--- src/rtl/hc74_arbiter.sv ---
// Two-requester round-robin arbiter that sequences SET/CLEAR/LOAD operations
// onto a pair of external flip-flops and keeps a shadow copy of their state.
module hc74_arbiter (
    input  logic       clk,
    input  logic       rst,
    input  logic       req1,
    input  logic       req2,
    input  logic [1:0] cmd1,
    input  logic [1:0] cmd2,
    input  logic       sel1,
    input  logic       sel2,
    input  logic       din1,
    input  logic       din2,
    output logic       gnt1,
    output logic       gnt2,
    output logic       ack1,
    output logic       ack2,
    output logic [1:0] s_n,
    output logic [1:0] r_n,
    output logic [1:0] d,
    output logic [1:0] clk_en,
    output logic [1:0] q,
    output logic       busy
);

    localparam logic [1:0] CMD_NOP  = 2'b00;
    localparam logic [1:0] CMD_SET  = 2'b01;
    localparam logic [1:0] CMD_CLR  = 2'b10;
    localparam logic [1:0] CMD_LOAD = 2'b11;

    typedef enum logic [1:0] {
        IDLE  = 2'b00,
        GRANT = 2'b01,
        DRIVE = 2'b10,
        DONE  = 2'b11
    } state_t;

    function automatic logic [1:0] sel_mask(input logic sel);
        return sel ? 2'b10 : 2'b01;
    endfunction

    state_t     state_r, state_s;
    logic       ptr_r, ptr_s;
    logic       arb_s;
    logic       owner_s;
    logic       win_r;
    logic [1:0] op_cmd_r;
    logic       op_sel_r;
    logic       op_din_r;
    logic [1:0] op_mask_s;

    logic       gnt1_r, gnt2_r, ack1_r, ack2_r, busy_r;
    logic       gnt1_s, gnt2_s, ack1_s, ack2_s, busy_s;
    logic [1:0] s_n_r, r_n_r, d_r, clk_en_r, q_r;
    logic [1:0] s_n_s, r_n_s, d_s, clk_en_s, q_s;

    // next-state logic: a fixed four-step walk once a request is seen
    always_comb begin
        state_s = state_r;
        case (state_r)
            IDLE: begin
                if (req1 || req2) begin
                    state_s = GRANT;
                end else begin
                    state_s = IDLE;
                end
            end
            GRANT:   state_s = DRIVE;
            DRIVE:   state_s = DONE;
            DONE:    state_s = IDLE;
            default: state_s = IDLE;
        endcase
    end

    // arbitration: ptr only matters when both request (0 = requester 1)
    always_comb begin
        arb_s = 1'b0;
        if (req1 && req2) begin
            arb_s = ptr_r;
        end else if (req2) begin
            arb_s = 1'b1;
        end else begin
            arb_s = 1'b0;
        end
        if (state_r == IDLE) begin
            owner_s = arb_s;
        end else begin
            owner_s = win_r;
        end
    end

    // next values of every registered output, derived from the next state
    always_comb begin
        op_mask_s = sel_mask(op_sel_r);
        gnt1_s    = 1'b0;
        gnt2_s    = 1'b0;
        ack1_s    = 1'b0;
        ack2_s    = 1'b0;
        s_n_s     = 2'b11;
        r_n_s     = 2'b11;
        d_s       = 2'b00;
        clk_en_s  = 2'b00;
        q_s       = q_r;
        ptr_s     = ptr_r;
        busy_s    = (state_s != IDLE);
        if (state_s != IDLE) begin
            gnt1_s = ~owner_s;
            gnt2_s = owner_s;
        end else begin
            gnt1_s = 1'b0;
            gnt2_s = 1'b0;
        end
        case (state_s)
            DRIVE: begin
                case (op_cmd_r)
                    CMD_SET:  s_n_s = ~op_mask_s;
                    CMD_CLR:  r_n_s = ~op_mask_s;
                    CMD_LOAD: begin
                        d_s      = {2{op_din_r}} & op_mask_s;
                        clk_en_s = op_mask_s;
                    end
                    CMD_NOP:  s_n_s = 2'b11;
                    default:  s_n_s = 2'b11;
                endcase
            end
            DONE: begin
                ack1_s = ~win_r;
                ack2_s = win_r;
                ptr_s  = ~win_r;
                case (op_cmd_r)
                    CMD_SET:  q_s = q_r | op_mask_s;
                    CMD_CLR:  q_s = q_r & ~op_mask_s;
                    CMD_LOAD: q_s = op_din_r ? (q_r | op_mask_s) : (q_r & ~op_mask_s);
                    CMD_NOP:  q_s = q_r;
                    default:  q_s = q_r;
                endcase
            end
            default: begin
                q_s = q_r;
            end
        endcase
    end

    // state, latched operation and output registers
    always_ff @(posedge clk) begin
        if (rst) begin
            state_r  <= IDLE;
            ptr_r    <= 1'b0;
            win_r    <= 1'b0;
            op_cmd_r <= CMD_NOP;
            op_sel_r <= 1'b0;
            op_din_r <= 1'b0;
            gnt1_r   <= 1'b0;
            gnt2_r   <= 1'b0;
            ack1_r   <= 1'b0;
            ack2_r   <= 1'b0;
            busy_r   <= 1'b0;
            s_n_r    <= 2'b11;
            r_n_r    <= 2'b11;
            d_r      <= 2'b00;
            clk_en_r <= 2'b00;
            q_r      <= 2'b00;
        end else begin
            state_r <= state_s;
            ptr_r   <= ptr_s;
            if ((state_r == IDLE) && (state_s == GRANT)) begin
                win_r    <= arb_s;
                op_cmd_r <= arb_s ? cmd2 : cmd1;
                op_sel_r <= arb_s ? sel2 : sel1;
                op_din_r <= arb_s ? din2 : din1;
            end
            gnt1_r   <= gnt1_s;
            gnt2_r   <= gnt2_s;
            ack1_r   <= ack1_s;
            ack2_r   <= ack2_s;
            busy_r   <= busy_s;
            s_n_r    <= s_n_s;
            r_n_r    <= r_n_s;
            d_r      <= d_s;
            clk_en_r <= clk_en_s;
            q_r      <= q_s;
        end
    end

    assign gnt1   = gnt1_r;
    assign gnt2   = gnt2_r;
    assign ack1   = ack1_r;
    assign ack2   = ack2_r;
    assign busy   = busy_r;
    assign s_n    = s_n_r;
    assign r_n    = r_n_r;
    assign d      = d_r;
    assign clk_en = clk_en_r;
    assign q      = q_r;

endmodule

--- config.mk ---
export PLATFORM = asap7
export DESIGN_NAME = hc74_arbiter
export DESIGN_NICKNAME = d
export VERILOG_FILES = /design/src/rtl/hc74_arbiter.sv
export SDC_FILE = /design/constraint.sdc
export NUM_CORES = 1
export LEC_CHECK = 0
export BUFFER_PORTS_ARGS = -buffer_cell BUFx4_ASAP7_75t_R
export CAP_MARGIN = 10
export CORE_UTILIZATION = 48
export CORNER = BC
export DETAILED_ROUTE_END_ITERATION = 12
export PLACE_DENSITY = 0.76
export RECOVER_POWER = 25
export SLEW_MARGIN = 20
export SYNTH_ARGS = -nofsm -noshare
export SYNTH_HDL_FRONTEND = slang
export SYNTH_SLANG_ARGS = --single-unit
--- constraint.sdc ---
# times in ps, capacitances in fF
create_clock -name clk -period 133 [get_ports clk]
set_input_delay 0 -clock clk [delete_from_list [all_inputs] [get_ports clk]]
set_output_delay 0 -clock clk [all_outputs]
set_load 1 [all_outputs]
==> flow_summary.json, run 1 <==
{
  "status": "finished with violations",
  "violations": "setup timing",
  "worstSetupStartpointType": "register",
  "cts.sinks": 23,
  "grt_pass1_vias": 1078,
  "min_to": "op_cmd_r[0]",
  "ys_seq_area_share_pct": 45.5,
  "drtPass1Iterations": 2,
  "vdd_drop_max_mv": 15.1,
  "syn_inst": 111,
  "diodes": 0,
  "tritoncts": "done",
  "die_y_um": 7.54,
  "async_reset_ff_share_pct": 0,
  "syn_to_final_growth_pct": 36.6,
  "setup_viol": 4,
  "fmax_ghz": 7.44,
  "wl_per_cell_um": 1.26,
  "required_ps": 160,
  "yosys_warnings": 1,
  "drc": 0,
  "synth_common_cells": "23 x DFFHQNx1, 21 x INVx1, 10 x OA21x2, 7 x NAND2x1, 6 x OR4x1",
  "r2r_start": "state_r[0]",
  "cts_root_buf": "BUFx2",
  "port_buffers": 26,
  "cts.path.max_buffers": 2,
  "path_class": "register to register",
  "tightest_slew_ps": 41.9,
  "fin_crit_sh_pct": 101,
  "fillers": 145,
  "synth_cell_types": 22,
  "dieArea_um2": 56.9,
  "vias": 1054,
  "synth-seq-cells": 23,
  "yosysMostFrequentCell": "DFFHQNx1",
  "hold_ws_ps": 2.80,
  "rr_endpoint": "d[0]",
  "yosys_most_used_dff": "DFFHQNx1",
  "core_um2": 29.7,
  "layout_setup_ws_ps": -1.32,
  "ff2ff_setup_slack_ps": -1,
  "hold_path.class": "input port to register",
  "antenna_left": 0,
  "pre_cts_ws_ps": -5.65,
  "grt_pass1_wl_um": 429,
  "avgSynthCellArea_um2": 0.133,
  "m4WireLength_um": 18,
  "critPathCaptureType": "register",
  "clk_pin_slew_ps": 27,
  "clock_skew_ps": 2.47,
  "yosysTopAreaCell": "DFFHQNx1",
  "wl_um": 249,
  "grt_max_degree": 13,
  "pin_count": 27,
  "place_hpwl_um": 199,
  "synth_top_area_share_pct": 45.5,
  "relSlewSlack_pct": 86.9,
  "fin_tns_setup_ps": -3.75,
  "vias_per_cell": 5.32,
  "cts_buffers": 3,
  "wl_m3_um": 132,
  "die_x_um": 7.54,
  "power_mw": 0.560,
  "slew_viol_final": 0,
  "syn-cell-area_um2": 14.8,
  "power_density_nw_per_um2": 27800,
  "cts.htree.levels": 1,
  "min_period_ps": 134,
  "min_path_cells": 4,
  "wl_m2_um": 85,
  "drv_cap": 0,
  "nNetsFinal": 171,
  "fp-row-count": 20,
  "r2r_cells": 3,
  "p_leak_nw": 12.6,
  "initial_utilization_pct": 49.6,
  "worstPathArrival_ps": 161,
  "rsz0062_at_grt": "yes",
  "clock_latency_ps": 35,
  "first_iter_violations": 23,
  "yosys-top-cells-area": "DFFHQNx1 45%, OA21x2 6.9%, INVx1 6.2%",
  "syn_nets": 123,
  "grt_use_total_pct": 5.67,
  "cp_max_fo": 6,
  "drive_gt1_share_pct": 53.8,
  "global_route.overflow_total": 0,
  "finalHoldViolations": 0,
  "min_from": "rst",
  "routabilityCongestion": 0.462
}
==> power by group <==
group	total, mW	internal (mW)	switching [mW]	leakage, nW
clock	0.116	0.0404	0.0758	0.174
sequential	0.295	0.282	0.0136	3.66
combinational	0.149	0.0812	0.0674	8.81
==> metrics by stage <==
step / util, % / area (um2) / cells
3_3_place_gp: 63.1 / 18.8 / 181
4_1_cts: 67.5 / 20.1 / 198
6_report: 67.7 / 20.1 / 198
2_1_floorplan: - / 14.9 / 111
3_5_place_dp: 63.1 / 18.8 / 181
5_1_grt: 67.7 / 20.1 / 198
==> cells in the final DEF, fill, tap and decap left out, types with 5 or more instances in the layout <==
master    netlist  routed
BUFx2           2      16
BUFx3           2      13
BUFx4           0      26
DFFHQNx1       23      21
INVx1          21      19
NAND2x1         7       6
NOR2x1          5       5
OA21x2         10      10
OAI21x1         5       5
OR4x1           6       6
==> repair_timing <==
| item | 4_1_cts | 5_1_grt |
|---|---|---|
| gates cloned | 0 | 0 |
| hold buffers | 12 | 0 |
| hold endpoints to repair | 8 | 0 |
| setup endpoints to repair | 7 | 8 |
| resized for setup | 3 | 3 |
| pin swaps | 3 | 2 |
| setup buffers | 1 | 0 |
==> area by class of cell <==
type	instances	area, um2	area share [%]
repair buffers	51	4.67	23.2
multi-input cells	58	6.28	31.2
well taps	40	1.17	5.79
inverters	22	1.01	4.99
flip-flops and latches	23	6.74	33.4
clock buffers	4	0.292	1.45
==> sequential cells by signal, indices dropped and copies added (netlist names) <==
name      flops
d             2
op_sel_r      1
state_r       2
gnt2          1
gnt1          1
op_cmd_r      2
ack1          1
ptr_r         1
busy          1
clk_en        2
r_n           2
s_n           2
op_din_r      1
win_r         1
ack2          1
q             2
==> cell families (layout without fill, tap and decap cells) <==
group                  after synthesis  in the layout  share of synthesized area (%)
AND/OR/NAND/NOR                     34             34                           22.4
AO/OA/AOI/OAI                       24             24                           19.6
flip-flops                          23             23                           45.5
buffers and inverters               30             77                           12.5
==> routing by layer <==
layer | vias up | GRT usage, % | part of all wire (%)
M1 | 458 | - | -
M2 | 533 | 10.7 | 34
M3 | 51 | 12.4 | 53
M4 | 12 | 1.87 | 7.2
M5 | 0 | 2.50 | 4.4
M6 | 0 | 0 | 0
M7 | - | 0 | 0
==> how the worst max path moves through the flow <==
stage | slack [ps] | cells past startpoint | from | to
after floorplan | -8 | 5 | state_r[1] | gnt1
after global placement | -3 | 3 | state_r[1] | d[0]
after detailed placement | -6 | 3 | state_r[1] | d[1]
after CTS | -5 | 3 | state_r[0] | d[0]
after global routing | -6 | 3 | state_r[0] | d[0]
final | -1 | 3 | state_r[0] | d[0]
==> worst max-delay path, stage by stage, from the launching register on <==
cell	delay, ps
DFFHQNx2	53
BUFx3	20
OR5x2	41
NOR3x1	12
Note: power is estimated with default switching activity, not from simulation.
==> inputs of run 2 (changes only) <==
Settings changed: CTS_BUF_LIST set to BUFx4_ASAP7_75t_R BUFx8_ASAP7_75t_R BUFx16f_ASAP7_75t_R.
==> run 2 against run 1 <==
The flow now finishes without violations. Largest power group unchanged. Critical endpoint unchanged. Clock-buffer cell count did not move. Clock skew shrank 0.34 ps. Hold slack worse by 2.2 ps.
==> flow_summary.json, run 2 (synthesis results as in run 1) <==
{
  "status": "complete, no violations",
  "final_common_cell": "BUFx4",
  "power_density_nw_per_um2": 29200,
  "wl_per_cell_um": 1.26,
  "slew_viol_final": 0,
  "drive_gt1_share_pct": 53.5,
  "syn_to_final_growth_pct": 37.7,
  "ff2ff_setup_slack_ps": 2,
  "cts.sinks": 23,
  "die_x_um": 7.54,
  "dpl.cell_count": 181,
  "fin_crit_sh_pct": 98.8,
  "worstSetupStartpointType": "register",
  "grt_max_degree": 13,
  "stdcell_area_um2": 20.3,
  "fin_tns_setup_ps": 0,
  "global_route.overflow_total": 0,
  "required_ps": 164,
  "grt_pass1_vias": 1099,
  "fp-row-count": 20,
  "clk_pin_slew_ps": 18,
  "cts.path.max_buffers": 2,
  "critPathCaptureType": "register",
  "min_path_cells": 4,
  "power.switching_mw": 0.156,
  "grt_pass1_wl_um": 434,
  "place_hpwl_um": 199,
  "core_um2": 29.7,
  "crit_slowest_cell": "DFFHQNx2",
  "clock_skew_ps": 2.13,
  "nNetsFinal": 172,
  "p_leak_nw": 12.8,
  "setup_viol": 0,
  "pin_count": 27,
  "drv_cap": 0,
  "wl_m3_um": 133,
  "p_int_mw": 0.436,
  "relSlewSlack_pct": 86.9,
  "drtPass1Iterations": 3,
  "cp_cell_sequence": "BUFx3 -> OR5x2 -> NOR3x1",
  "fmax_ghz": 7.61,
  "layout_setup_ws_ps": 1.60,
  "m4WireLength_um": 17,
  "vdd_drop_max_mv": 16.7,
  "hold_path.class": "input port to register",
  "worstPathArrival_ps": 162,
  "cpPeakStageDelay_ps": 50,
  "cts_buffers": 3,
  "power_frac_seq_pct": 50.0,
  "postPlaceCellArea_um2": 18.8,
  "pre_cts_ws_ps": -5.65,
  "p_clk_share_pct": 24.9,
  "min_period_ps": 131,
  "cp_max_fo": 6,
  "stdcell_count": 199,
  "cts.htree.levels": 1,
  "tritoncts": "done",
  "rsz0062_at_grt": "yes",
  "wl_m2_um": 88,
  "initial_utilization_pct": 49.6,
  "tightest_slew_ps": 42.1,
  "vias": 1041,
  "wl_um": 250,
  "finalHoldViolations": 0,
  "antenna_left": 0,
  "cts_root_buf": "BUFx4",
  "vias_per_cell": 5.23,
  "clock_latency_ps": 39,
  "diodes": 0,
  "drc": 0,
  "routabilityCongestion": 0.462,
  "grt_use_total_pct": 5.72,
  "die_y_um": 7.54,
  "port_buffers": 26,
  "first_iter_violations": 23,
  "path_class": "register to register",
  "pwr-share-comb_pct": 25.1,
  "power_switching_share_pct": 26.4,
  "power_mw": 0.593,
  "final_cell_mix": "30 x BUFx4, 21 x DFFHQNx1, 19 x INVx1",
  "r2r_cells": 3,
  "dieArea_um2": 56.9
}
## run 2: cell count changes in the layout (fill, tap and decap cells not counted)
cell / change
OR3x1: +1
BUFx4: +4
OR3x2: -1
BUFx2: -3
## run 2: per-layer routing
layer,vias to the layer above,global-route usage (%),share of wire [%]
M1,460,-,-
M2,529,10.5,35
M3,40,12.8,53
M4,12,1.94,6.8
M5,0,2.42,4.0
M7,-,0,0
M6,0,0,0
## run 2: layout make-up
class                   count  area (um2)
fillers                   144        9.42
flip-flops and latches     23        6.74
multi-input cells          58        6.27
repair buffers             52        4.74
well taps                  40        1.17
inverters                  22        1.01
clock buffers               4       0.408
## run 2: per-stage QoR
stage / hold slack (ps) / utilization [%]
after global placement: 18.4 / 63.1
final: 0.640 / 68.3
after floorplan: -3.32 / -
after detailed placement: 18.5 / 63.1
after global routing: 1.74 / 68.3
after CTS: 1.34 / 68.1
## run 2: worst paths after layout
check / endpoint / start
min reg2reg: q[1] / q[1]
min: op_cmd_r[1] / req2
max: d[0] / state_r[0]
max reg2reg: d[0] / state_r[0]
## run 2: worst max-delay path: cells and delay by family, from the launching register on
| family | cells | cell delay (ps) |
|---|---|---|
| and+or+nand+nor | 2 | 53 |
| buffers and inverters | 1 | 20 |
| DFF | 1 | 50 |
## run 2: power groups by stage
stage / clock network [mW] / logic [mW] / registers, mW
floorplan: 0 / 0.105 / 0.301
global placement: 0 / 0.136 / 0.304
detailed placement: 0 / 0.138 / 0.305
CTS: 0.149 / 0.148 / 0.296
global route: 0.156 / 0.155 / 0.297
finish: 0.148 / 0.149 / 0.296
## run 2: what timing repair did
action	CTS	global route
endpoints found under the setup margin	5	7
pin swaps	3	2
hold buffers	13	0
setup buffers	1	0
gates resized for setup	3	2
gates cloned	0	0
endpoints found under the hold margin	9	0
